## src/rtl/humidity_pkg.sv

```systemverilog
// Shared constants and types for the humidity setpoint/converter-code paths
// (DAC output side and ADC decode side).
package humidity_pkg;

  localparam int unsigned HUM_W       = 10;
  localparam int unsigned CODE_W      = 12;
  localparam int unsigned CODE_WIDE_W = CODE_W + 1;
  localparam int unsigned FRAME_W     = 16;
  localparam int unsigned CMD_W       = 4;

  localparam int unsigned CODE_OFFSET = 2000;
  localparam int unsigned CODE_SLOPE  = 2;
  localparam int unsigned MAX_HUM     = 1000;
  localparam logic [CMD_W-1:0] CFG_BITS = 4'b0011;

  typedef enum logic [1:0] {
    IDLE,
    LOAD,
    SHIFT,
    HOLD
  } state_e;

endpackage

```

## src/rtl/spi_tx_shift.sv

```systemverilog
// Generic FRAME_W-bit SPI mode-0 transmitter: MSB first, sclk half-period of
// CLK_DIV clk cycles, chip select framed around exactly FRAME_W sclk pulses.
module spi_tx_shift #(
  parameter int unsigned FRAME_W = 16,
  parameter int unsigned CLK_DIV = 4
) (
  input  logic               clk,
  input  logic               rst_n,
  input  logic               start_i,
  input  logic [FRAME_W-1:0] frame_i,
  output logic               last_fall_o,
  output logic               cs_n_o,
  output logic               sclk_o,
  output logic               mosi_o
);

  localparam int unsigned DIV_W = (CLK_DIV > 1) ? $clog2(CLK_DIV) : 1;
  localparam int unsigned BIT_W = $clog2(FRAME_W);

  logic               active_q;
  logic               cs_n_q;
  logic               sclk_q;
  logic               mosi_q;
  logic [DIV_W-1:0]   div_q;
  logic [BIT_W-1:0]   bit_q;
  logic [FRAME_W-1:0] shreg_q;

  logic load;
  logic div_wrap;
  logic fall;

  assign load        = start_i && !active_q;
  assign div_wrap    = (div_q == DIV_W'(CLK_DIV - 1));
  assign fall        = active_q && div_wrap && sclk_q;
  assign last_fall_o = fall && (bit_q == '0);

  always_ff @(posedge clk or negedge rst_n) begin
    if (!rst_n) begin
      active_q <= 1'b0;
      cs_n_q   <= 1'b1;
      sclk_q   <= 1'b0;
      mosi_q   <= 1'b0;
      div_q    <= '0;
      bit_q    <= '0;
    end else if (load) begin
      active_q <= 1'b1;
      cs_n_q   <= 1'b0;
      sclk_q   <= 1'b0;
      mosi_q   <= frame_i[FRAME_W-1];
      div_q    <= '0;
      bit_q    <= BIT_W'(FRAME_W - 1);
    end else if (active_q) begin
      if (div_wrap) begin
        div_q  <= '0;
        sclk_q <= ~sclk_q;
        if (sclk_q) begin
          // Falling edge: either present the next bit or close the frame.
          if (bit_q == '0) begin
            active_q <= 1'b0;
            cs_n_q   <= 1'b1;
            mosi_q   <= 1'b0;
          end else begin
            bit_q  <= bit_q - BIT_W'(1);
            mosi_q <= shreg_q[FRAME_W-2];
          end
        end
      end else begin
        div_q <= div_q + DIV_W'(1);
      end
    end
  end

  always_ff @(posedge clk) begin
    if (load) begin
      shreg_q <= frame_i;
    end else if (fall) begin
      shreg_q <= {shreg_q[FRAME_W-2:0], 1'b0};
    end
  end

  assign cs_n_o = cs_n_q;
  assign sclk_o = sclk_q;
  assign mosi_o = mosi_q;

endmodule

```

## src/rtl/humidity_to_dac.sv

```systemverilog
// Humidity setpoint (0.1 %RH) to 12-bit DAC code, clamped at MAX_HUM and
// shipped to the external SPI DAC as {CFG_BITS, code}.
module humidity_to_dac #(
  parameter int unsigned CLK_DIV     = 4,
  parameter int unsigned CODE_OFFSET = humidity_pkg::CODE_OFFSET,
  parameter int unsigned CODE_SLOPE  = humidity_pkg::CODE_SLOPE,
  parameter int unsigned MAX_HUM     = humidity_pkg::MAX_HUM,
  parameter logic [3:0]  CFG_BITS    = humidity_pkg::CFG_BITS
) (
  input  logic                           clk,
  input  logic                           rst_n,
  input  logic                           hum_valid,
  input  logic [humidity_pkg::HUM_W-1:0] humidity,
  output logic                           hum_ready,
  output logic                           busy,
  output logic [humidity_pkg::CODE_W-1:0] code,
  output logic                           clamped,
  output logic                           dac_cs_n,
  output logic                           dac_sclk,
  output logic                           dac_mosi
);

  import humidity_pkg::*;

  localparam int unsigned HOLD_W = (CLK_DIV > 1) ? $clog2(CLK_DIV) : 1;

  function automatic logic [HUM_W-1:0] clamp_hum(input logic [HUM_W-1:0] h);
    return (h > HUM_W'(MAX_HUM)) ? HUM_W'(MAX_HUM) : h;
  endfunction

  // Worst case 2000 + 2*1000 = 4000 still fits the 12-bit code.
  function automatic logic [CODE_W-1:0] hum_to_code(input logic [HUM_W-1:0] h);
    return CODE_W'(CODE_WIDE_W'(CODE_OFFSET) + CODE_WIDE_W'(CODE_SLOPE) * CODE_WIDE_W'(h));
  endfunction

  state_e              state_q;
  logic                hum_ready_q;
  logic [HUM_W-1:0]    hum_q;
  logic [CODE_W-1:0]   code_q;
  logic                clamped_q;
  logic [HOLD_W-1:0]   hold_q;

  logic [CODE_W-1:0]   code_d;
  logic                clamped_d;
  logic [FRAME_W-1:0]  frame_d;
  logic                accept;
  logic                start;
  logic                last_fall;

  assign accept    = (state_q == IDLE) && hum_valid && hum_ready_q;
  assign start     = (state_q == LOAD);
  assign code_d    = hum_to_code(clamp_hum(hum_q));
  assign clamped_d = (hum_q > HUM_W'(MAX_HUM));
  assign frame_d   = {CFG_BITS, code_d};

  always_ff @(posedge clk or negedge rst_n) begin
    if (!rst_n) begin
      state_q     <= IDLE;
      hum_ready_q <= 1'b1;
      code_q      <= '0;
      clamped_q   <= 1'b0;
      hold_q      <= '0;
    end else begin
      case (state_q)
        IDLE: begin
          if (accept) begin
            state_q     <= LOAD;
            hum_ready_q <= 1'b0;
          end
        end
        LOAD: begin
          code_q    <= code_d;
          clamped_q <= clamped_d;
          state_q   <= SHIFT;
        end
        SHIFT: begin
          if (last_fall) begin
            state_q <= HOLD;
            hold_q  <= '0;
          end
        end
        HOLD: begin
          // cs_n stays high here so the DAC can latch the word.
          if (hold_q == HOLD_W'(CLK_DIV - 1)) begin
            state_q     <= IDLE;
            hum_ready_q <= 1'b1;
          end else begin
            hold_q <= hold_q + HOLD_W'(1);
          end
        end
        default: begin
          state_q     <= IDLE;
          hum_ready_q <= 1'b1;
        end
      endcase
    end
  end

  always_ff @(posedge clk) begin
    if (accept) begin
      hum_q <= humidity;
    end
  end

  spi_tx_shift #(
    .FRAME_W (FRAME_W),
    .CLK_DIV (CLK_DIV)
  ) u_spi (
    .clk         (clk),
    .rst_n       (rst_n),
    .start_i     (start),
    .frame_i     (frame_d),
    .last_fall_o (last_fall),
    .cs_n_o      (dac_cs_n),
    .sclk_o      (dac_sclk),
    .mosi_o      (dac_mosi)
  );

  assign hum_ready = hum_ready_q;
  assign busy      = ~hum_ready_q;
  assign code      = code_q;
  assign clamped   = clamped_q;

endmodule

```

## config.mk

```make
export PLATFORM = ihp-sg13g2
export DESIGN_NAME = humidity_to_dac
export DESIGN_NICKNAME = d
export VERILOG_FILES = /design/src/rtl/humidity_pkg.sv /design/src/rtl/spi_tx_shift.sv /design/src/rtl/humidity_to_dac.sv
export SDC_FILE = /design/constraint.sdc
export NUM_CORES = 1
export LEC_CHECK = 0
export ABC_AREA = 1
export BUFFER_PORTS_ARGS = -buffer_cell sg13g2_buf_2
export CORE_MARGIN = 25
export CORE_UTILIZATION = 47
export CTS_CLUSTER_DIAMETER = 60
export DETAILED_ROUTE_END_ITERATION = 12
export PLACE_DENSITY = 0.8
export SLEW_MARGIN = 30
export SYNTH_ARGS = -nofsm -noshare
export SYNTH_HDL_FRONTEND = slang
export SYNTH_HIERARCHICAL = 1
export SYNTH_SLANG_ARGS = --single-unit
```

## constraint.sdc

```tcl
create_clock -name clk -period 2.6 [get_ports clk]
set_input_delay 0.52 -clock clk [delete_from_list [all_inputs] [get_ports clk]]
set_output_delay 0.52 -clock clk [all_outputs]
set_load 0.02 [all_outputs]
```

==> impl_metrics.env, run 1 <==
export IMPL_grt_pass1_vias=1889
export IMPL_port_buffer_count=29
export IMPL_route_vias_total=1825
export IMPL_vdd_ir_drop_max_mv=5.54
export IMPL_synth_seq_area_share_pct=57.0
export IMPL_crit_type="in2reg"
export IMPL_grt_ovfl_total=0
export IMPL_maxSlewHeadroom_pct=89.8
export IMPL_drv_fanout=0
export IMPL_routed_wl_metal3_um=2900
export IMPL_slowest_stage="buf_1"
export IMPL_synth_top_cell_area_share_pct=57.0
export IMPL_cts_tree="done"
export IMPL_synth_area_leader_cell="dfrbpq_1"
export IMPL_period_minus_slack_ns=1.21
export IMPL_fin_util_pct=55.3
export IMPL_syn_inst=273
export IMPL_place_congestion=0.478
export IMPL_rsz0062_at_grt="no"
export IMPL_drv_cap=0
export IMPL_row_count=25
export IMPL_cp_arrival_ns=1.32
export IMPL_critPathMaxFanout=8
export IMPL_syn2layout_area_growth_pct=13.3
export IMPL_cts_setup_buffers=0
export IMPL_hpwl_um=5370
export IMPL_drc=0
export IMPL_cts_inserted_buffers=9
export IMPL_nFillCells=495
export IMPL_tns_ns=0
export IMPL_worstMarginPinSlew_ns=0.256
export IMPL_drt_first_pass_iters=4
export IMPL_cts_max_level=3
export IMPL_finalSetupViolations=0
export IMPL_die_h_um=148
export IMPL_ff2ff_setup_slack_ns=1.43
export IMPL_ant_nets=0
export IMPL_root_buffer="buf_4"
export IMPL_grt_total_usage_pct=4.52
export IMPL_hold_viol=0
export IMPL_cts_max_path_buffers=2
export IMPL_outcome="complete, no violations"
export IMPL_die_area_um2=21800
export IMPL_timing_final_crit_share_pct=46.4
export IMPL_drt_total_wl_um=6820
export IMPL_cts_hold_buffers=0
export IMPL_clock_sinks=52
export IMPL_synth_area_um2=4470
export IMPL_wl_per_cell_um=19.6
export IMPL_nets=359
export IMPL_avgSynthCellArea_um2=16.4
export IMPL_ctsResizeCount=0
export IMPL_drive_gt1_share_pct=14.9
export IMPL_power_density_nw_per_um2=547
export IMPL_wl_metal2_um=3840
export IMPL_nWellTaps=0
export IMPL_clk_latency_ns=0.23
export IMPL_io_pins=31
export IMPL_ys_seq_elements=52
export IMPL_synth_warning_count=4
export IMPL_synth_area_leaders="dfrbpq_1 57%, nand2_1 10%, nand3_1 4.9%"
export IMPL_drt_iter0_drc=110
export IMPL_start_kind="input pin"
export IMPL_final_max_slew_viol_count=0
export IMPL_core_um2=9160
export IMPL_clock_fmax_ghz=0.829
export IMPL_grt_pass1_wl_um=11200
export IMPL_dr_wl_metal4_um=79
export IMPL_cp_cell_sequence="buf_2, nor2b_1, nand2_1, buf_1, buf_1, buf_1, nor2_1, a21oi_1"
export IMPL_end_kind="register"
export IMPL_start_util_pct=48.8
export IMPL_fp_dieW_um=148
export IMPL_antenna_found_initial=0
export IMPL_p_leak_nw=282
export IMPL_vias_per_cell=5.24
export IMPL_yosysUniqueCellTypes=26
export IMPL_fin_skew_ns=0.00373
export IMPL_grt_max_degree=9
export IMPL_slowest_delay_ns=0.15
export IMPL_cp_required_ns=2.71
export IMPL_clk_pin_slew_ns=0.05
export IMPL_hold_path_class="reg2reg"
export IMPL_num_antenna_cells=0
export IMPL_cp_common_cell="buf_1"
-- path summary, 6_finish.rpt --
check / start / endpoint / cells past startpoint
worst max register to register: u_spi/div_q[0] / u_spi/shreg_q[2] / 6
max in group asynchronous: rst_n / state_q[0] / 2
worst min-delay path: u_spi/shreg_q[7] / u_spi/shreg_q[7] / 2
worst max-delay path: hum_valid / hum_q[0] / 8
min in group asynchronous: rst_n / code[9] / 1
worst min register to register: u_spi/shreg_q[7] / u_spi/shreg_q[7] / 2
-- kinds of logic (layout without fill, tap and decap cells) --
logic type / after synthesis / after routing / synth area share, %
AOI/OAI and AO/OA: 31 / 31 / 6.49
xor gates and xnor gates: 4 / 4 / 1.30
buffers and inverters: 40 / 87 / 6.65
DFF: 52 / 52 / 57.0
muxes: 9 / 9 / 3.65
other: 3 / 31 / 0.487
and+or+nand+nor: 134 / 134 / 24.5
-- cell usage in the layout, fill, tap and decap left out, drive strengths merged --
cell type / instances
inv: 35
nor3: 1
buf: 52
tiehi: 27
nand3: 24
a21oi: 19
nand2: 70
nand4: 2
mux2: 9
dfrbpq: 52
nor2: 29
a22oi: 3
a21o: 1
and2: 1
xnor2: 4
o21ai: 8
tielo: 4
and3: 1
nor2b: 6
-- power by group --
group	switching [mW]	internal [mW]	total, mW
clock network	0.170	0.132	0.303
logic	0.462	0.315	0.777
registers	0.132	1.56	1.69
-- synthesized netlist by cell type (all sizes together) --
library cell  number
a22oi              3
buf                9
tiehi              2
mux2               9
and2               1
nand4              2
nand3             24
nor2b              6
a21o               1
xnor2              4
nor2              29
o21ai              8
tielo              1
nor3               1
a21oi             19
and3               1
dfrbpq            52
inv               31
nand2             70
-- per-stage QoR --
step	instances	cell area [um2]	setup WS (ns)	total power [mW]	hold WS, ns
floorplan	301	4680	1.49	2.25	0.270
global placement	335	4920	1.21	2.45	0.284
detailed placement	335	4920	1.14	2.49	0.289
CTS	348	5070	1.39	2.79	0.305
global route	348	5070	1.29	2.94	0.321
finish	348	5070	1.39	2.77	0.304
-- critical path, delay by kind of cell --
family	cells	cell delay, ns
and+or+nand+nor	3	0.27
AOI/OAI and AO/OA	1	0.04
buffers and inverters	4	0.49
-- cell type report --
cell class              count  area, um2  area share, %
inverters                  31        174           3.44
multi-input cells         178       1610           31.7
tie cells                  31        225           4.44
flip-flops and latches     52       2550           50.3
clock inverters             4       21.8          0.429
repair buffers             43        365           7.19
clock buffers               9        131           2.58
-- registers in the layout (all words and copies together) (netlist names) --
signal	flops
u_spi/shreg_q	15
code	11
hum_q	10
u_spi/bit_q	4
hold_q	2
state_q	2
u_spi/div_q	2
clamped	1
hum_ready	1
u_spi/active_q	1
u_spi/cs_n_o	1
u_spi/mosi_o	1
u_spi/sclk_o	1
-- metal layers --
layer	vias to the layer above	part of all wire [%]	track usage, %
Metal5	-	0	0
Metal4	0	1.2	0
Metal3	10	42	7.02
Metal2	782	56	11.6
Metal1	1033	-	-
Power figures use the tool's default switching activity.
==> inputs of run 2 (changes only) <==
- PLACE_DENSITY: 0.8 -> 0.83
- clock period: 2.6 -> 1.1 ns (I/O delays scaled with it)
==> run 2 against run 1 <==
  * Worst hold slack worse by 0.14 ns
  * Setup slack worse by 1.4 ns
  * First-iteration DRC count is 62% higher
  * Largest power group unchanged
==> impl_metrics.env, run 2 (synthesis gave the netlist of run 1 again) <==
export IMPL_nWellTaps=0
export IMPL_cts_max_path_buffers=2
export IMPL_final_max_slew_viol_count=0
export IMPL_clock_fmax_ghz=0.924
export IMPL_port_buffer_count=29
export IMPL_core_um2=9160
export IMPL_grt_ovfl_total=0
export IMPL_reg2reg_depth=8
export IMPL_wl_metal2_um=4140
export IMPL_clk_latency_ns=0.23
export IMPL_num_antenna_cells=0
export IMPL_p_leak_nw=272
export IMPL_grt_pass1_wl_um=11600
export IMPL_hold_viol=0
export IMPL_drc=0
export IMPL_clock_sinks=52
export IMPL_worst_hold_slack_ns=0.160
export IMPL_drv_cap=0
export IMPL_route_vias_total=1931
export IMPL_vias_per_cell=5.28
export IMPL_drt_iter0_drc=178
export IMPL_ff2ff_setup_slack_ns=0.02
export IMPL_hold_path_class="in2reg"
export IMPL_cts_max_level=3
export IMPL_power_share_clock_pct=10.4
export IMPL_highest_layer="Metal4"
export IMPL_antenna_found_initial=0
export IMPL_ant_nets=0
export IMPL_power_switching_mw=1.89
export IMPL_die_area_um2=21800
export IMPL_power_density_nw_per_um2=1290
export IMPL_layout_cells_most_common="nand2_1"
export IMPL_cts_inserted_buffers=9
export IMPL_combPwrFrac_pct=30.1
export IMPL_hpwl_um=5720
export IMPL_wl_per_cell_um=20.1
export IMPL_critPathMaxFanout=3
export IMPL_swShare_pct=28.1
export IMPL_grt_total_usage_pct=4.80
export IMPL_cp_arrival_ns=1.20
export IMPL_start_util_pct=48.8
export IMPL_root_buffer="buf_4"
export IMPL_end_kind="register"
export IMPL_period_minus_slack_ns=1.08
export IMPL_grt_max_degree=9
export IMPL_crit_type="reg2reg"
export IMPL_intPower_mw=4.84
export IMPL_die_h_um=148
export IMPL_fin_skew_ns=0.00218
export IMPL_drv_fanout=0
export IMPL_grt_pass1_vias=1883
export IMPL_rsz0062_at_grt="yes"
export IMPL_maxSlewHeadroom_pct=91.5
export IMPL_clk_pin_slew_ns=0.05
export IMPL_r2r_end="u_spi/shreg_q[11]"
export IMPL_place_congestion=0.506
export IMPL_drt_first_pass_iters=4
export IMPL_sequentialPowerShare_pct=59.5
export IMPL_io_pins=31
export IMPL_largest_register_ffs=15
export IMPL_timing_final_crit_share_pct=98.4
export IMPL_vdd_ir_drop_max_mv=11.0
export IMPL_row_count=25
export IMPL_r2r_start="hum_q[9]"
export IMPL_holdPathEnd="hum_q[4]"
export IMPL_drive_gt1_share_pct=18.0
export IMPL_min_delay_start="humidity[4]"
export IMPL_cts_hold_buffers=0
export IMPL_fp_dieW_um=148
export IMPL_cts_tree="done"
export IMPL_nets=377
export IMPL_fin_util_pct=57.1
export IMPL_tns_ns=0
export IMPL_layout_common_cells="61 x nand2_1, 47 x dfrbpq_1, 34 x buf_2, 32 x inv_1"
export IMPL_start_kind="register"
export IMPL_cp_required_ns=1.22
export IMPL_syn2layout_area_growth_pct=17.0
export IMPL_hold_depth=3
export IMPL_drt_total_wl_um=7370
export IMPL_outcome="complete, no violations"
export IMPL_routed_wl_metal3_um=2960
export IMPL_worstMarginPinSlew_ns=0.214
export IMPL_dr_wl_metal4_um=272
export IMPL_finalSetupViolations=0
export IMPL_top_register="u_spi/shreg_q"
-- run 2: worst max path at each step --
stage | cells after the start | end | from | slack [ns]
2_1_floorplan | 9 | u_spi/shreg_q[7] | state_q[0] | 0.02
3_3_place_gp | 10 | u_spi/shreg_q[10] | hum_q[7] | 0.06
3_5_place_dp | 10 | u_spi/shreg_q[10] | hum_q[8] | -0.01
4_1_cts | 9 | u_spi/shreg_q[10] | hum_q[9] | 0.01
5_1_grt | 9 | u_spi/shreg_q[11] | hum_q[7] | -0.08
6_report | 8 | u_spi/shreg_q[11] | hum_q[9] | 0.02
-- run 2: power by group through the flow --
stage,sequential [mW],clock (mW),combinational (mW)
after floorplan,4.09,0,1.25
after global placement,4.01,0,1.85
after detailed placement,4.04,0,1.92
after CTS,4.01,0.724,1.94
after global routing,4.08,0.793,2.27
final,4.01,0.701,2.03
-- run 2: cell type report --
| class | count | area, um2 |
|---|---|---|
| Timing Repair Buffer | 61 | 504 |
| Multi-Input combinational cell | 178 | 1610 |
| Inverter | 31 | 178 |
| Clock inverter | 4 | 21.8 |
| Tie cell | 31 | 225 |
| Sequential cell | 52 | 2560 |
| Fill cell | 489 | 3930 |
| Clock buffer | 9 | 131 |
-- run 2: worst max-delay path, cell delays in order, from the launching register on --
cell and delay, ns:
dfrbpq_2 0.20, nor2b_2 0.11, nand2_2 0.08, nand2_2 0.05, nand3_1 0.11, nor2b_2 0.09, nand3_1 0.17, a22oi_1 0.11
nand2_1 0.06
-- run 2: what timing repair did --
action | CTS | global route
setup endpoints to repair | 2 | 15
resized for setup | 2 | 8
pin swaps | 0 | 6
setup buffers | 1 | 9
gates cloned | 0 | 0
-- run 2: stage by stage --
step | setup WS (ns) | power, mW | cell area, um2 | cells
global route | -0.0795 | 7.14 | 5230 | 366
global placement | 0.0564 | 5.86 | 4980 | 343
floorplan | 0.0220 | 5.34 | 4680 | 301
finish | 0.0176 | 6.74 | 5230 | 366
CTS | 0.0133 | 6.67 | 5150 | 357
detailed placement | -0.0143 | 5.96 | 4980 | 343
-- run 2: layer usage --
layer / vias up / track usage (%)
Metal2: 816 / 13.0
Metal4: 0 / 0.148
Metal5: - / 0
Metal1: 1063 / -
Metal3: 52 / 6.81
==> inputs of run 3 (changes only) <==
- CORE_MARGIN: 25 -> 20
- PLACE_DENSITY: 0.83 -> 0.84
- SYNTH_HIERARCHICAL: 1 -> not set
==> run 3 against run 2 <==
  * Worst hold slack improved by 0.00072 ns
  * Critical path type unchanged
  * Synthesized area decreased by 6.5%
  * Design area down 6.3%
  * Wire length shrank 10%
  * Largest power group unchanged
  * Count of clock-buffer cells in the layout is the same
  * Cell count decreased by 11%
  * Non-clock buffer count down 8
==> impl_metrics.env, run 3 <==
export IMPL_timing_final_crit_share_pct=95.5
export IMPL_drt_iter0_drc=70
export IMPL_wl_metal2_um=3760
export IMPL_ctsResizeCount=0
export IMPL_fin_skew_ns=0.00511
export IMPL_place_congestion=0.489
export IMPL_sequentialPowerShare_pct=76.2
export IMPL_die_area_um2=18000
export IMPL_drt_total_wl_um=6630
export IMPL_largest_register_ffs=14
export IMPL_syn2layout_area_growth_pct=17.3
export IMPL_top_register="u_spi.shreg_q"
export IMPL_core_um2=8530
export IMPL_nets=336
export IMPL_drt_first_pass_iters=4
export IMPL_grt_total_usage_pct=5.46
export IMPL_worstMarginPinSlew_ns=0.214
export IMPL_clock_fmax_ghz=0.952
export IMPL_cts_tree="done"
export IMPL_clock_sinks=51
export IMPL_die_h_um=134
export IMPL_power_share_clock_pct=22.4
export IMPL_finalSetupViolations=0
export IMPL_hold_path_class="in2reg"
export IMPL_layout_cells_most_common="dfrbpq_1"
export IMPL_total_power_mw=3.12
export IMPL_cp_num_buf_inv=1
export IMPL_io_pins=31
export IMPL_dp_cells=309
export IMPL_multi_input_area_um2=1430
export IMPL_hpwl_um=5340
export IMPL_holdPathEnd="hum_q[9]"
export IMPL_cp_arrival_ns=1.16
export IMPL_slowest_stage="dfrbpq_1"
export IMPL_start_util_pct=49.0
export IMPL_grt_ovfl_total=0
export IMPL_end_kind="register"
export IMPL_crit_type="reg2reg"
export IMPL_start_kind="register"
export IMPL_synth_area_um2=4180
export IMPL_ant_nets=0
export IMPL_yosysUniqueCellTypes=28
export IMPL_period_minus_slack_ns=1.05
export IMPL_grt_max_degree=9
export IMPL_critPathMaxFanout=7
export IMPL_port_buffer_count=29
export IMPL_cts_max_level=3
export IMPL_avgSynthCellArea_um2=17.3
export IMPL_drive_gt1_share_pct=16.0
export IMPL_cts_hold_buffers=0
export IMPL_p_leak_nw=251
export IMPL_reg2reg_depth=6
export IMPL_worst_hold_slack_ns=0.160
export IMPL_grt_pass1_vias=1754
export IMPL_dr_wl_metal4_um=147
export IMPL_row_count=24
export IMPL_critPathTopFamily="simple AND/OR/NAND/NOR gates"
export IMPL_synth_seq_area_share_pct=59.8
export IMPL_ys_seq_elements=51
export IMPL_drc=0
export IMPL_synth_common_cells="51 x dfrbpq_1, 37 x nand2_1, 27 x a21oi_1, 27 x inv_1, 22 x nor2_1"
export IMPL_vias_per_cell=5.45
export IMPL_synth_warning_count=1
export IMPL_power_density_nw_per_um2=636
export IMPL_synth_top_cell_area_share_pct=59.8
export IMPL_power_switching_mw=0.413
export IMPL_root_buffer="buf_4"
export IMPL_num_antenna_cells=0
export IMPL_nFillCells=473
export IMPL_syn_inst=242
export IMPL_min_delay_start="humidity[9]"
export IMPL_post_synth_top_count_cell="dfrbpq_1"
export IMPL_cts_inserted_buffers=9
export IMPL_outcome="complete, no violations"
export IMPL_cts_setup_buffers=0
export IMPL_synth_area_leaders="dfrbpq_1 60%, nand2_1 6.4%, a21oi_1 5.9%"
export IMPL_layout_common_cells="51 x dfrbpq_1, 37 x nand2_1, 32 x inv_1, 32 x buf_2, 27 x a21oi_1"
export IMPL_drv_fanout=0
export IMPL_hold_viol=0
export IMPL_wl_per_cell_um=20.3
export IMPL_cp_common_cell="nor2_2"
export IMPL_synth_ff_type="dfrbpq_1"
export IMPL_routed_wl_metal3_um=2720
export IMPL_clk_latency_ns=0.23
export IMPL_r2r_start="u_spi.div_q[0]"
export IMPL_swShare_pct=13.2
export IMPL_ff2ff_setup_slack_ns=0.05
export IMPL_final_instance_count_excl_fill=326
export IMPL_nWellTaps=0
export IMPL_clk_pin_slew_ns=0.05
export IMPL_cp_required_ns=1.21
export IMPL_slowest_delay_ns=0.21
export IMPL_vdd_ir_drop_max_mv=6.53
export IMPL_synth_area_leader_cell="dfrbpq_1"
export IMPL_antenna_found_initial=0
export IMPL_cts_max_path_buffers=2
export IMPL_r2r_end="u_spi.shreg_q[7]"
export IMPL_maxSlewHeadroom_pct=91.5
export IMPL_route_vias_total=1778
export IMPL_final_seq_area_um2=2500
export IMPL_fp_dieW_um=134
export IMPL_hold_depth=3
export IMPL_final_max_slew_viol_count=0
export IMPL_intPower_mw=2.71
export IMPL_cp_cell_sequence="nand3_1, nor2_2, nor2_2, buf_2, a21oi_1, a22oi_1"
export IMPL_drv_cap=0
export IMPL_combPwrFrac_pct=1.3
export IMPL_highest_layer="Metal4"
export IMPL_grt_pass1_wl_um=10700
## run 3: area by class of cell
class,count,area share (%)
clock buffer,9,2.66
clock inverter,5,0.555
inverter,29,3.37
multi-input combinational,154,29.1
sequential,51,51.0
tie,25,3.70
timing repair buffer,53,9.66
## run 3: worst max path at each step
stage	slack, ns	depth (start not counted)	start	to
final	0.05	6	u_spi.div_q[0]	u_spi.shreg_q[7]
after global routing	-0.005	7	u_spi.div_q[0]	u_spi.shreg_q[2]
after global placement	0.12	6	u_spi.div_q[0]	u_spi.shreg_q[4]
after detailed placement	0.06	7	u_spi.div_q[0]	u_spi.shreg_q[2]
after floorplan	0.13	5	u_spi.active_q	u_spi.shreg_q[3]
after CTS	0.03	6	u_spi.div_q[0]	u_spi.shreg_q[7]
## run 3: stage by stage
step           area [um2]  util, %  setup slack (ns)  TNS [ns]
3_3_place_gp         4720     55.3             0.116         0
5_1_grt              4900     57.4          -0.00465  -0.00465
2_1_floorplan        4350        -             0.128         0
6_report             4900     57.4            0.0492         0
3_5_place_dp         4720     55.3            0.0551         0
4_1_cts              4880     57.2            0.0329         0
## run 3: power by group through the flow
stage | clock network (mW) | logic [mW] | registers [mW]
2_1_floorplan | 0 | 0.0111 | 2.41
3_3_place_gp | 0 | 0.0393 | 2.41
3_5_place_dp | 0 | 0.0402 | 2.41
4_1_cts | 0.719 | 0.0402 | 2.38
5_1_grt | 0.779 | 0.0470 | 2.37
6_report | 0.700 | 0.0412 | 2.38
## run 3: tightest hold or removal path, stage by stage
cell	delay, ns
buf_2	0.06
nor2_1	0.06
a21oi_1	0.03
## run 3: layer usage
layer / vias up / GRT usage [%]
Metal5: - / 0
Metal4: 0 / 0
Metal3: 33 / 7.94
Metal2: 767 / 14.8
Metal1: 978 / -
## run 3: cells by family after synthesis
group | count (synthesis) | share of synthesized area (%)
and+or+nand+nor | 90 | 17.7
AOI/OAI and AO/OA | 54 | 12.1
DFF | 51 | 59.8
buffers and inverters | 35 | 5.77
muxes | 9 | 3.91
other | 2 | 0.347
xor gates and xnor gates | 1 | 0.347
